--- config.mk ---
export PLATFORM = ihp-sg13g2
export DESIGN_NAME = inference_sequencer_flat
export DESIGN_NICKNAME = d
export VERILOG_FILES = /design/src/rtl/cnn_pkg.sv /design/src/rtl/inference_sequencer_if.sv /design/src/rtl/seq_timer.sv /design/src/rtl/inference_sequencer.sv /design/src/flat_wrapper.sv
export SDC_FILE = /design/constraint.sdc
export NUM_CORES = 1
export LEC_CHECK = 0
export ABC_CLOCK_PERIOD_IN_PS = 2510
export BUFFER_PORTS_ARGS = -buffer_cell sg13g2_buf_2
export CAP_MARGIN = 15
export CORE_UTILIZATION = 55
export CTS_CLUSTER_DIAMETER = 50
export CTS_CLUSTER_SIZE = 8
export DETAILED_ROUTE_END_ITERATION = 8
export GPL_TIMING_DRIVEN = 1
export PLACE_DENSITY = 0.8
export REMOVE_ABC_BUFFERS = 1
export SLEW_MARGIN = 20
export SYNTH_ARGS = -nofsm -noshare
export SYNTH_HDL_FRONTEND = slang
export SYNTH_SLANG_ARGS = --single-unit
export TNS_END_PERCENT = 50
--- constraint.sdc ---
create_clock -name clk -period 2.51 [get_ports clk]
set_clock_uncertainty 0.2 [all_clocks]
set_input_delay 0.1255 -clock clk [delete_from_list [all_inputs] [get_ports clk]]
set_output_delay 0.1255 -clock clk [all_outputs]
set_load 0.03 [all_outputs]
--- src/rtl/cnn_pkg.sv ---
// Shared types and constants for the MNIST batch inference sequencer.
// Widths here also size the sequencer interface, so both stay consistent.
package cnn_pkg;

    localparam int MAX_IMAGES = 16;
    localparam int IMG_PIXELS = 784;
    localparam int CLASS_W    = 4;
    localparam int NUM_W      = $clog2(MAX_IMAGES + 1);
    localparam int IDX_W      = $clog2(MAX_IMAGES);
    localparam int BASE_W     = $clog2(MAX_IMAGES * IMG_PIXELS);

    typedef enum logic [2:0] {
        IDLE,
        FLUSH,
        LAUNCH,
        STREAM,
        EMIT,
        DONE
    } seq_state_t;

    typedef struct packed {
        logic [IDX_W-1:0]   idx;
        logic [CLASS_W-1:0] cls;
        logic               timeout;
    } seq_result_t;

    function automatic logic [NUM_W-1:0] clamp_images(input logic [NUM_W-1:0] n);
        return (n > NUM_W'(MAX_IMAGES)) ? NUM_W'(MAX_IMAGES) : n;
    endfunction

endpackage

--- src/rtl/inference_sequencer_if.sv ---
// Control, streamer/CNN and result hand-off signals of the inference sequencer.
// slave is the sequencer side, master is the host/streamer/CNN side.
import cnn_pkg::*;

interface inference_sequencer_if;
    logic               start;
    logic [NUM_W-1:0]   num_images;
    logic               abort;
    logic               busy;
    logic               all_done;
    logic               img_start;
    logic [BASE_W-1:0]  img_base;
    logic               stream_done;
    logic               cnn_flush;
    logic               cnn_res_valid;
    logic [CLASS_W-1:0] cnn_res_class;
    logic               res_valid;
    logic               res_ready;
    logic [IDX_W-1:0]   res_idx;
    logic [CLASS_W-1:0] res_class;
    logic               res_timeout;

    modport master (
        output start, num_images, abort, stream_done, cnn_res_valid, cnn_res_class, res_ready,
        input  busy, all_done, img_start, img_base, cnn_flush, res_valid, res_idx, res_class,
               res_timeout
    );

    modport slave (
        input  start, num_images, abort, stream_done, cnn_res_valid, cnn_res_class, res_ready,
        output busy, all_done, img_start, img_base, cnn_flush, res_valid, res_idx, res_class,
               res_timeout
    );
endinterface

--- src/rtl/seq_timer.sv ---
// Loadable down-counter with zero flag; saturates at zero.
// Shared between the flush hold count and the per-image timeout.
module seq_timer #(
    parameter int W = 13
) (
    input  logic         clk,
    input  logic         rst,
    input  logic         load,
    input  logic [W-1:0] load_val,
    input  logic         dec,
    output logic         zero
);
    logic [W-1:0] count;

    always_ff @(posedge clk or posedge rst) begin
        if (rst) begin
            count <= '0;
        end else if (load) begin
            count <= load_val;
        end else if (dec && (count != '0)) begin
            count <= count - 1'b1;
        end
    end

    assign zero = (count == '0);
endmodule

--- src/rtl/inference_sequencer.sv ---
// Runs a batch of MNIST images through the streamer and CNN, one result record per image.
//
// state  | meaning
// IDLE   | waiting for start
// FLUSH  | cnn_flush held for FLUSH_CYCLES
// LAUNCH | img_start pulse, timeout loaded
// STREAM | collecting stream_done and CNN result, or timing out
// EMIT   | result record offered until res_ready
// DONE   | all_done pulse
module inference_sequencer
    import cnn_pkg::*;
#(
    parameter int TIMEOUT_CYCLES = 4096,
    parameter int FLUSH_CYCLES   = 4
) (
    input logic                  clk,
    input logic                  rst,
    inference_sequencer_if.slave bus
);
    localparam int TMR_W = $clog2(TIMEOUT_CYCLES + 1);
    // The timer reads zero on the last counted cycle, hence the offsets.
    localparam logic [TMR_W-1:0] FLUSH_LOAD = TMR_W'(FLUSH_CYCLES - 1);
    localparam logic [TMR_W-1:0] TMO_LOAD   = TMR_W'(TIMEOUT_CYCLES - 2);

    seq_state_t        state, state_nxt;
    seq_result_t       res_q;
    logic [NUM_W-1:0]  n_lat;
    logic [BASE_W-1:0] base_q;
    logic              got_stream, got_res;
    logic              zero_done;
    logic              tmr_load, tmr_dec, tmr_zero;
    logic [TMR_W-1:0]  tmr_val;
    logic              both_now, last_img, aborting;

    assign both_now = (got_stream || bus.stream_done) && (got_res || bus.cnn_res_valid);
    assign last_img = (NUM_W'(res_q.idx) == n_lat - NUM_W'(1));
    assign aborting = bus.abort && (state != IDLE);

    seq_timer #(.W(TMR_W)) u_timer (
        .clk      (clk),
        .rst      (rst),
        .load     (tmr_load),
        .load_val (tmr_val),
        .dec      (tmr_dec),
        .zero     (tmr_zero)
    );

    always_ff @(posedge clk or posedge rst) begin
        if (rst) state <= IDLE;
        else     state <= state_nxt;
    end

    always_comb begin
        state_nxt = state;
        tmr_load  = 1'b0;
        tmr_val   = FLUSH_LOAD;
        tmr_dec   = 1'b0;
        case (state)
            IDLE: begin
                if (bus.start && (bus.num_images != '0)) begin
                    state_nxt = FLUSH;
                    tmr_load  = 1'b1;
                end
            end
            FLUSH: begin
                tmr_dec = 1'b1;
                if (tmr_zero) state_nxt = LAUNCH;
            end
            LAUNCH: begin
                state_nxt = STREAM;
                tmr_load  = 1'b1;
                tmr_val   = TMO_LOAD;
            end
            STREAM: begin
                tmr_dec = 1'b1;
                if (both_now || tmr_zero) state_nxt = EMIT;
            end
            EMIT: begin
                if (bus.res_ready) begin
                    if (last_img) begin
                        state_nxt = DONE;
                    end else begin
                        state_nxt = FLUSH;
                        tmr_load  = 1'b1;
                    end
                end
            end
            DONE:    state_nxt = IDLE;
            default: state_nxt = IDLE;
        endcase
        if (aborting) begin
            state_nxt = IDLE;
            tmr_load  = 1'b0;
        end
    end

    always_ff @(posedge clk or posedge rst) begin
        if (rst) begin
            res_q      <= '0;
            n_lat      <= '0;
            base_q     <= '0;
            got_stream <= 1'b0;
            got_res    <= 1'b0;
            zero_done  <= 1'b0;
        end else begin
            zero_done <= (state == IDLE) && bus.start && (bus.num_images == '0);
            if (!aborting) begin
                case (state)
                    IDLE: begin
                        if (bus.start && (bus.num_images != '0)) begin
                            n_lat  <= clamp_images(bus.num_images);
                            res_q  <= '0;
                            base_q <= '0;
                        end
                    end
                    LAUNCH: begin
                        got_stream    <= 1'b0;
                        got_res       <= 1'b0;
                        res_q.cls     <= '0;
                        res_q.timeout <= 1'b0;
                    end
                    STREAM: begin
                        if (bus.stream_done) got_stream <= 1'b1;
                        if (bus.cnn_res_valid && !got_res) begin
                            got_res   <= 1'b1;
                            res_q.cls <= bus.cnn_res_class;
                        end
                        // Expiry only counts when the capture did not complete this cycle.
                        if (!both_now && tmr_zero) begin
                            res_q.timeout <= 1'b1;
                            res_q.cls     <= '0;
                        end
                    end
                    EMIT: begin
                        if (bus.res_ready && !last_img) begin
                            res_q.idx <= res_q.idx + 1'b1;
                            base_q    <= base_q + BASE_W'(IMG_PIXELS);
                        end
                    end
                    default: ;
                endcase
            end
        end
    end

    assign bus.busy        = (state != IDLE);
    assign bus.all_done    = (state == DONE) || zero_done;
    assign bus.img_start   = (state == LAUNCH);
    assign bus.cnn_flush   = (state == FLUSH);
    assign bus.res_valid   = (state == EMIT);
    assign bus.img_base    = base_q;
    assign bus.res_idx     = res_q.idx;
    assign bus.res_class   = res_q.cls;
    assign bus.res_timeout = res_q.timeout;
endmodule

--- src/flat_wrapper.sv ---
// flat-port wrapper written by rule: the top's interface ports become plain ports
module inference_sequencer_flat import cnn_pkg::*;
#(
    parameter int TIMEOUT_CYCLES = 4096,
    parameter int FLUSH_CYCLES   = 4
)
  (clk, rst, bus_start, bus_num_images, bus_abort, bus_stream_done, bus_cnn_res_valid, bus_cnn_res_class, bus_res_ready, bus_busy, bus_all_done, bus_img_start, bus_img_base, bus_cnn_flush, bus_res_valid, bus_res_idx, bus_res_class, bus_res_timeout);
  inference_sequencer_if bus_i ();
  input logic clk;
  input logic rst;
  input wire logic [$bits(bus_i.start)-1:0] bus_start;
  input wire logic [$bits(bus_i.num_images)-1:0] bus_num_images;
  input wire logic [$bits(bus_i.abort)-1:0] bus_abort;
  input wire logic [$bits(bus_i.stream_done)-1:0] bus_stream_done;
  input wire logic [$bits(bus_i.cnn_res_valid)-1:0] bus_cnn_res_valid;
  input wire logic [$bits(bus_i.cnn_res_class)-1:0] bus_cnn_res_class;
  input wire logic [$bits(bus_i.res_ready)-1:0] bus_res_ready;
  output wire logic [$bits(bus_i.busy)-1:0] bus_busy;
  output wire logic [$bits(bus_i.all_done)-1:0] bus_all_done;
  output wire logic [$bits(bus_i.img_start)-1:0] bus_img_start;
  output wire logic [$bits(bus_i.img_base)-1:0] bus_img_base;
  output wire logic [$bits(bus_i.cnn_flush)-1:0] bus_cnn_flush;
  output wire logic [$bits(bus_i.res_valid)-1:0] bus_res_valid;
  output wire logic [$bits(bus_i.res_idx)-1:0] bus_res_idx;
  output wire logic [$bits(bus_i.res_class)-1:0] bus_res_class;
  output wire logic [$bits(bus_i.res_timeout)-1:0] bus_res_timeout;
  assign bus_i.start = bus_start;
  assign bus_i.num_images = bus_num_images;
  assign bus_i.abort = bus_abort;
  assign bus_i.stream_done = bus_stream_done;
  assign bus_i.cnn_res_valid = bus_cnn_res_valid;
  assign bus_i.cnn_res_class = bus_cnn_res_class;
  assign bus_i.res_ready = bus_res_ready;
  assign bus_busy = bus_i.busy;
  assign bus_all_done = bus_i.all_done;
  assign bus_img_start = bus_i.img_start;
  assign bus_img_base = bus_i.img_base;
  assign bus_cnn_flush = bus_i.cnn_flush;
  assign bus_res_valid = bus_i.res_valid;
  assign bus_res_idx = bus_i.res_idx;
  assign bus_res_class = bus_i.res_class;
  assign bus_res_timeout = bus_i.res_timeout;
  inference_sequencer #(.TIMEOUT_CYCLES(TIMEOUT_CYCLES), .FLUSH_CYCLES(FLUSH_CYCLES)) u_core (.clk(clk), .rst(rst), .bus(bus_i));
endmodule
==> results of run 1 <==
[registers in the layout, indices dropped and copies added (netlist names)]
signal	cells
u_core.u_timer.count	13
u_core.bus.img_base	10
u_core.got_res	1
u_core.bus.res_timeout	1
u_core.got_stream	1
u_core.bus.res_class	4
u_core.bus.res_idx	4
u_core.n_lat	5
u_core.state	3
u_core.zero_done	1
[metrics by stage]
step	hold WS, ns	cells	cell area (µm²)
floorplan	-0.0218	265	4210
global placement	0.0659	320	4680
detailed placement	0.0663	320	4680
CTS	0.0605	348	5070
global route	0.0644	348	5070
finish	0.0594	348	5070
[layout make-up]
| class | count | area, µm² |
|---|---|---|
| Fill cell | 384 | 2570 |
| Sequential cell | 43 | 2110 |
| Multi-Input combinational cell | 203 | 1990 |
| Timing Repair Buffer | 69 | 699 |
| Clock buffer | 9 | 131 |
| Inverter | 15 | 81.6 |
| Tie cell | 4 | 29.0 |
| Clock inverter | 5 | 27.2 |
[per-layer routing]
| layer | part of all wire | global-route usage |
|---|---|---|
| Metal3 | 0.43 | 0.108 |
| Metal2 | 0.54 | 0.198 |
| Metal5 | 0 | 0 |
| Metal4 | 0.031 | 0.00153 |
[worst max path at each step]
stage,start,to,cells past startpoint
after floorplan,u_core.bus.res_idx[2],u_core.u_timer.count[2],6
after global placement,u_core.state[2],u_core.bus.img_base[13],9
after detailed placement,u_core.state[2],u_core.bus.img_base[13],9
after CTS,bus_num_images[3],u_core.u_timer.count[5],9
after global routing,u_core.state[2],u_core.bus.img_base[13],9
final,bus_num_images[0],u_core.u_timer.count[5],9
[where the power goes]
group | internal [W] | switching [W]
Combinational | 0.000277 | 0.000405
Clock | 0.000138 | 0.000150
Sequential | 0.00118 | 0.000100
Total | 0.00159 | 0.000655
[cell usage after synthesis, drive strengths merged]
cell | n | share of area
xnor2 | 3 | 0.010
nor3 | 16 | 0.034
nor2 | 22 | 0.038
buf | 13 | 0.028
or4 | 5 | 0.017
xor2 | 9 | 0.030
nand2 | 29 | 0.050
nand3b | 1 | 0.0029
nand4 | 1 | 0.0025
nand3 | 9 | 0.019
a221oi | 2 | 0.0067
and3 | 3 | 0.0088
mux2 | 5 | 0.021
a21oi | 18 | 0.039
or2 | 6 | 0.013
nor4 | 6 | 0.018
tielo | 1 | 0.0017
and2 | 5 | 0.011
o21ai | 30 | 0.063
and4 | 1 | 0.0034
inv | 15 | 0.019
dfrbpq | 43 | 0.49
a22oi | 1 | 0.0025
nor2b | 10 | 0.023
a21o | 8 | 0.024
nand2b | 13 | 0.027
[cells by family (layout without fill, tap and decap cells)]
family | count (synthesis) | after routing
multiplexers | 5 | 5
AO/OA/AOI/OAI | 59 | 59
XOR/XNOR | 12 | 12
AND/OR/NAND/NOR | 127 | 127
flip-flops | 43 | 43
other | 1 | 4
buffers and inverters | 28 | 98
==> impl_summary.log, run 1 <==
[metrics] outcome: finished, final reports clean
[metrics] PD cells: 444 mW/mm²
[metrics] sum of Metal3 wire segment lengths after detailed routing: 3350 µm
[metrics] top achievable clock speed: 514 MHz
[metrics] R2R depth: 9
[metrics] Initial Util: 0.564
[metrics] area of the die: 0.0153 mm²
[metrics] Worst IR Drop VDD: 3410 µV
[metrics] transition at the pin with the smallest max-transition slack: 0.359 ns
[metrics] largest stage delay on the critical path: 0.37 ns
[metrics] final count of negative-setup-slack endpoints: 0
[metrics] hpwl dp: 5900 µm
[metrics] Clock Latency Late Sink: 0.23 ns
[metrics] row cnt: 23
[metrics] type of the worst setup path: in2reg
[metrics] slowest library cell on the worst path: sg13g2_dlygate4sd3_1
[metrics] via count of the first global-routing pass: 2089
[metrics] CTS root buf: sg13g2_buf_4
[metrics] most frequent cells in the layout: sg13g2_dfrbpq_1, sg13g2_buf_2, sg13g2_o21ai_1, sg13g2_nand2_1, sg13g2_nor2_1
[metrics] Final Power: 0.00225 W
[metrics] wire length reported by the detailed router: 7770 µm
[metrics] Final Hold Vio Count: 0
[metrics] number of tap instances: 0
[metrics] total clock buffers created by CTS: 9
[metrics] final total negative setup slack: 0 ns
[metrics] CP Capture Type: flop
[metrics] category of the worst setup path launch point: input pin
[metrics] gr ovfl total: 0
[metrics] simple-gate share of the synthesized area: 0.266
[metrics] most common library cell in the layout ignoring fill and taps: sg13g2_dfrbpq_1
[metrics] routed length on Metal2: 4180 µm
[metrics] fraction of final layout cells sized beyond drive strength 1: 0.155
[metrics] CTS Hold Buffers Added: 14
[metrics] part of the cycle the worst path needs: 0.774
[metrics] Maximum Capacitance Violations: 0
[metrics] number of vias in the routed layout: 2059
[metrics] final setup slack of the worst path: 0.566 ns
[metrics] number of nets with antenna violations after routing: 0
[metrics] Die X-Extent: 123 µm
[metrics] sequential area share after synthesis: 0.489
[metrics] DRT iter0 DRCs: 146
[metrics] area inside the core boundary: 0.00764 mm²
[metrics] post-detailed-route DRC marker count: 0
[metrics] Critical path buffers and inverters: 4
[metrics] largest net degree at the start of global routing: 9
[metrics] Syn-to-layout area delta: 17.6%
[metrics] # nets final: 361
[metrics] sequence of cells on the critical path: dlygate4sd3_1 -> buf_2 -> or4_1 -> o21ai_1 -> nor2_2 -> inv_1 -> a21oi_1 -> buf_1 -> nor4_1
[metrics] number of max-fanout violations in the final report: 0
[metrics] Final Slew Violations: 0
[metrics] Hold Crit Class: in2async
[metrics] num ports: 44
[metrics] arrival time at the worst endpoint: 1.82 ns
[metrics] utilization of the core after routing: 0.663
[metrics] CTS tree: done
[metrics] max-slew headroom at the worst pin: 0.857
[metrics] post-cts gate resize count: 0
[metrics] Worst Path Max Fanout: 8
[metrics] y dimension of the die: 123 µm
[metrics] Avg WL per Cell: 22.3 µm
[metrics] count of buffers added by post-CTS timing repair for setup: 0
[metrics] register bit count reported by yosys: 43
[metrics] worst reg2reg startpoint: u_core.state[2]
[metrics] Synth Area per Inst: 15.7 µm²
[metrics] final RePlAce weighted congestion: 0.542
[metrics] Required @ worst endpoint: 2.39 ns
[metrics] clock-pin slew reported for the worst setup and hold paths after clock tree synthesis: 0.05 ns
[metrics] CTS max path bufs: 2
[metrics] slack of the worst reg-to-reg path: 0.67 ns
[metrics] proportion of synthesized area in mux cells: 0.0211
[metrics] capture point of the worst reg-to-reg path: u_core.bus.img_base[13]
[metrics] Cell Area, Synth: 0.00431 mm²
[metrics] global-route wire length before repair: 12900 µm
[metrics] family with the most delay on the worst path: buffers and inverters
[metrics] antenna violations before repair: 0
[metrics] synthesis warning total: 1
[metrics] global router's overall resource usage: 0.0737
[metrics] Clock Sink Count: 43
[metrics] cell leakage power: 189 nW
[metrics] routed vias/inst: 5.92
[metrics] unique cell type count in the Yosys netlist: 33
[metrics] CTS HTree Levels: 3
[metrics] Metal4 wire len: 240 µm
[metrics] input/output buffers: 39
[metrics] fraction of the mapped netlist area in compound gates: 0.135
[metrics] cell count after synthesis: 275
[metrics] worst-case setup slack after placement: 0.665 ns
[metrics] detailed-routing iteration count for the pre-antenna-repair pass: 4
[metrics] Diodes inserted: 0
[metrics] RSZ-0062 raised after global routing: false
[metrics] dominant combinational cell family by area after synthesis: simple AND/OR/NAND/NOR gates
[metrics] xor and xnor area share after synthesis: 0.0404
[metrics] minimum clock period after layout: 1.94 ns
No activity file was read; power rests on OpenSTA's default activity.
==> inputs of run 2 (changes only) <==
--- a/config.mk
+++ b/config.mk
@@ -5,15 +5,16 @@
 export SDC_FILE = /design/constraint.sdc
 export NUM_CORES = 1
 export LEC_CHECK = 0
-export ABC_CLOCK_PERIOD_IN_PS = 2510
+export ABC_AREA = 1
+export ABC_CLOCK_PERIOD_IN_PS = 1600
 export BUFFER_PORTS_ARGS = -buffer_cell sg13g2_buf_2
 export CAP_MARGIN = 15
-export CORE_UTILIZATION = 55
+export CORE_UTILIZATION = 51
 export CTS_CLUSTER_DIAMETER = 50
 export CTS_CLUSTER_SIZE = 8
 export DETAILED_ROUTE_END_ITERATION = 8
 export GPL_TIMING_DRIVEN = 1
-export PLACE_DENSITY = 0.8
+export PLACE_DENSITY = 0.77
 export REMOVE_ABC_BUFFERS = 1
 export SLEW_MARGIN = 20
 export SYNTH_ARGS = -nofsm -noshare
==> constraint.sdc (replaced) <==
create_clock -name clk -period 1.6 [get_ports clk]
set_clock_uncertainty 0.2 [all_clocks]
set_input_delay 0.08 -clock clk [delete_from_list [all_inputs] [get_ports clk]]
set_output_delay 0.08 -clock clk [all_outputs]
set_load 0.03 [all_outputs]
==> run 2 against run 1 <==
  * Via count is 22% higher
  * Sequential power rose by 57%
  * Combinational power rose by 140%
  * Total power is 84% higher
  * Cell area increased by 15%
  * Routed wire length is 18% higher
  * Worst hold slack lost 0.046 ns
  * Worst setup slack lost 0.49 ns
  * Clock-buffer cell count stayed put
  * Final cell count up 32%
==> impl_summary.log, run 2 <==
[metrics] finished layout cell area: 0.00582 mm² (was 0.00507 mm²)
[metrics] sequential area share after synthesis: 0.463 (was 0.489)
[metrics] routed length on Metal2: 5030 µm (was 4180 µm)
[metrics] Avg WL per Cell: 19.9 µm (was 22.3 µm)
[metrics] minimum clock period after layout: 1.52 ns
[metrics] Synth top cells by count: sg13g2_nand2_1, sg13g2_dfrbpq_1, sg13g2_inv_1, sg13g2_o21ai_1, sg13g2_nor2_1 (was sg13g2_dfrbpq_1, sg13g2_o21ai_1, sg13g2_nand2_1, sg13g2_nor2_1, sg13g2_a21oi_1)
[metrics] Initial Util: 0.533 (was 0.564)
[metrics] unique cell type count in the Yosys netlist: 25 (was 33)
[metrics] gr ovfl total: 0 (unchanged)
[metrics] CTS root buf: sg13g2_buf_4 (unchanged)
[metrics] number of tap instances: 0 (unchanged)
[metrics] slowest library cell on the worst path: sg13g2_dlygate4sd3_1 (unchanged)
[metrics] most common library cell in the layout ignoring fill and taps: sg13g2_nand2_1 (was sg13g2_dfrbpq_1)
[metrics] final total negative setup slack: 0 ns (unchanged)
[metrics] category of the worst setup path launch point: input pin (unchanged)
[metrics] fill cell instance count of the final layout: 426 (was 384)
[metrics] type of the worst setup path: in2reg (unchanged)
[metrics] Cell Area, Synth: 0.00455 mm² (was 0.00431 mm²)
[metrics] CP Capture Type: flop (unchanged)
[metrics] part of the cycle the worst path needs: 0.953
[metrics] detailed-routing iteration count for the pre-antenna-repair pass: 4 (unchanged)
[metrics] Die X-Extent: 129 µm (was 123 µm)
[metrics] most frequent cells in the layout: sg13g2_nand2_1, sg13g2_buf_2, sg13g2_inv_1, sg13g2_buf_1, sg13g2_dfrbpq_1 (was sg13g2_dfrbpq_1, sg13g2_buf_2, sg13g2_o21ai_1, sg13g2_nand2_1, sg13g2_nor2_1)
[metrics] Maximum Capacitance Violations: 0 (unchanged)
[metrics] number of vias in the routed layout: 2507 (was 2059)
[metrics] arrival time at the worst endpoint: 1.45 ns (was 1.82 ns)
[metrics] PD cells: 710 mW/mm² (was 444 mW/mm²)
[metrics] cell leakage power: 205 nW (was 189 nW)
[metrics] fraction of final layout cells sized beyond drive strength 1: 0.217 (was 0.155)
[metrics] total clock buffers created by CTS: 9 (unchanged)
[metrics] Synth area leaders: sg13g2_dfrbpq_1, sg13g2_nand2_1, sg13g2_o21ai_1 (was sg13g2_dfrbpq_1, sg13g2_o21ai_1, sg13g2_nand2_1)
[metrics] routed vias/inst: 5.45 (was 5.92)
[metrics] hpwl dp: 6640 µm (was 5900 µm)
[metrics] capture point of the worst reg-to-reg path: u_core.bus.res_class[0] (was u_core.bus.img_base[13])
[metrics] RSZ-0062 raised after global routing: true (was false)
[metrics] Final Slew Violations: 0 (unchanged)
[metrics] Metal4 wire len: 330 µm (was 240 µm)
[metrics] CTS max path bufs: 2 (unchanged)
[metrics] clock-pin slew reported for the worst setup and hold paths after clock tree synthesis: 0.05 ns (about the same)
[metrics] Clock Latency Late Sink: 0.24 ns (was 0.23 ns)
[metrics] post-synth top area cell: sg13g2_dfrbpq_1 (unchanged)
[metrics] cell count after synthesis: 347 (was 275)
[metrics] most used cell along the critical path: sg13g2_nand2_1
[metrics] CTS tree: done (unchanged)
[metrics] global-route wire length before repair: 14200 µm (was 12900 µm)
[metrics] Required @ worst endpoint: 1.52 ns (was 2.39 ns)
[metrics] area inside the core boundary: 0.00853 mm² (was 0.00764 mm²)
[metrics] antenna violations before repair: 0 (unchanged)
[metrics] global router's overall resource usage: 0.0761 (was 0.0737)
[metrics] outcome: finished, final reports clean (unchanged)
[metrics] number of nets with antenna violations after routing: 0 (unchanged)
[metrics] final count of negative-setup-slack endpoints: 0 (unchanged)
[metrics] Synth Area per Inst: 13.1 µm² (was 15.7 µm²)
[metrics] DRT iter0 DRCs: 179 (was 146)
[metrics] register bit count reported by yosys: 43 (unchanged)
[metrics] Worst Path Max Fanout: 8 (unchanged)
[metrics] synthesis warning total: 1 (unchanged)
[metrics] Diodes inserted: 0 (unchanged)
[metrics] Final Power: 0.00413 W (was 0.00225 W)
[metrics] Syn-to-layout area delta: 28.0% (was 17.6%)
[metrics] num ports: 44 (unchanged)
[metrics] number of max-fanout violations in the final report: 0 (unchanged)
[metrics] max-slew headroom at the worst pin: 0.916 (was 0.857)
[metrics] dpl cell area: 0.00513 mm² (was 0.00468 mm²)
[metrics] final setup slack of the worst path: 0.0756 ns (was 0.566 ns)
[metrics] top-area cell type share of the netlist area: 0.463 (was 0.489)
[metrics] transition at the pin with the smallest max-transition slack: 0.211 ns (was 0.359 ns)
[metrics] # nets final: 473 (was 361)
[metrics] input/output buffers: 39 (unchanged)
[metrics] wire length reported by the detailed router: 9140 µm (was 7770 µm)
[metrics] row cnt: 24 (was 23)
[metrics] CTS HTree Levels: 3 (unchanged)
[metrics] top achievable clock speed: 656 MHz
[metrics] final RePlAce weighted congestion: 0.514 (was 0.542)
[metrics] largest stage delay on the critical path: 0.36 ns (was 0.37 ns)
[metrics] Main synth FF type: sg13g2_dfrbpq_1 (unchanged)
[metrics] largest net degree at the start of global routing: 9 (unchanged)
[metrics] Final Hold Vio Count: 0 (unchanged)
[metrics] via count of the first global-routing pass: 2471 (was 2089)
[metrics] Hold Crit Class: in2async (unchanged)
[metrics] slack of the worst reg-to-reg path: 0.08 ns (was 0.67 ns)
[metrics] area of the die: 0.0168 mm² (was 0.0153 mm²)
[metrics] most common cell in the synthesized netlist: sg13g2_nand2_1 (was sg13g2_dfrbpq_1)
[metrics] Worst IR Drop VDD: 8250 µV (was 3410 µV)
[metrics] Clock Sink Count: 43 (unchanged)
[metrics] post-detailed-route DRC marker count: 0 (unchanged)
[metrics] worst reg2reg startpoint: u_core.u_timer.count[0] (was u_core.state[2])
[metrics] number of flip-flops in the largest register: 13 (unchanged)
[metrics] y dimension of the die: 129 µm (was 123 µm)
[metrics] sum of Metal3 wire segment lengths after detailed routing: 3790 µm (was 3350 µm)
[metrics] sequence of cells on the critical path: dlygate4sd3_1 -> buf_2 -> nor3_1 -> nand2_1 -> nand2_1 -> nor2_1 -> nor2_1 -> nand2_2 -> nand2_2 -> nand2_1 -> buf_2 -> nand2_1 -> nand2_1 (was dlygate4sd3_1 -> buf_2 -> or4_1 -> o21ai_1 -> nor2_2 -> inv_1 -> a21oi_1 -> buf_1 -> nor4_1)
[metrics] worst-case setup slack after placement: -0.00298 ns (was 0.665 ns)
[metrics] register containing the most flip-flops in the final layout: u_core.u_timer.count (unchanged)
[metrics] R2R depth: 10 (was 9)
## run 2: changes by cell type after synthesis, sizes merged, moves of 5 or more
cell,delta
a21o,-7
inv,+29
mux2,-5
nand2,+85
nand2b,-6
nand3,+13
nor3,-6
nor4,-6
or2,-6
or4,-5
## run 2: area by class of cell
type / instances / area, µm² / area share
Clock inverter: 5 / 27.2 / 0.00467
Tie cell: 4 / 29.0 / 0.00499
Clock buffer: 9 / 131 / 0.0224
Timing Repair Buffer: 106 / 1080 / 0.186
Sequential cell: 43 / 2120 / 0.365
Inverter: 44 / 247 / 0.0424
Multi-Input combinational cell: 249 / 2180 / 0.375
## run 2: kinds of logic (layout without fill, tap and decap cells)
| kind of cell | Yosys count | count (layout) | share of synthesized area |
|---|---|---|---|
| AO/OA/AOI/OAI | 48 | 48 | 0.0969 |
| buffers and inverters | 54 | 164 | 0.0714 |
| other | 1 | 4 | 0.00159 |
| XOR/XNOR | 12 | 12 | 0.0383 |
| flip-flops | 43 | 43 | 0.463 |
| AND/OR/NAND/NOR | 189 | 189 | 0.329 |
## run 2: how the worst max path moves through the flow
stage	startpoint	to	slack, ns
detailed placement	u_core.n_lat[1]	u_core.u_timer.count[8]	-0.003
global placement	u_core.bus.res_idx[3]	u_core.u_timer.count[11]	0.07
global route	u_core.u_timer.count[0]	u_core.bus.res_class[0]	-0.06
CTS	u_core.n_lat[1]	u_core.u_timer.count[8]	0.03
finish	bus_num_images[0]	u_core.u_timer.count[9]	0.08
floorplan	u_core.state[2]	u_core.bus.img_base[5]	-0.20
## run 2: repair_timing
action,CTS,global route
hold endpoints to repair,16,0
hold buffers,17,0
pin swaps,0,10
setup buffers,0,13
resized for setup,2,44
endpoints found under the setup margin,6,32
## run 2: power by group
| group | switching (W) | internal (W) |
|---|---|---|
| logic | 0.000974 | 0.000675 |
| clock network | 0.000252 | 0.000216 |
| registers | 0.000147 | 0.00187 |
## run 2: metal layers
metal   part of all wire  GRT usage  vias up
Metal5                 0          0        -
Metal4             0.036   0.000572        0
Metal3              0.41      0.118       60
Metal2              0.55      0.196     1096
Metal1                 -          -     1351
## run 2: critical path, delay by kind of cell
kind,cells,cell delay (ns)
buffers and inverters,3,0.56
and+or+nand+nor,10,0.79
## run 2: through the flow
stage | util | std cells | hold slack (ns)
detailed placement | 0.601 | 417 | 0.0506
finish | 0.682 | 460 | 0.0132
global placement | 0.601 | 417 | 0.0483
CTS | 0.652 | 448 | 0.0184
floorplan | - | 340 | -0.0332
global route | 0.682 | 460 | 0.0305
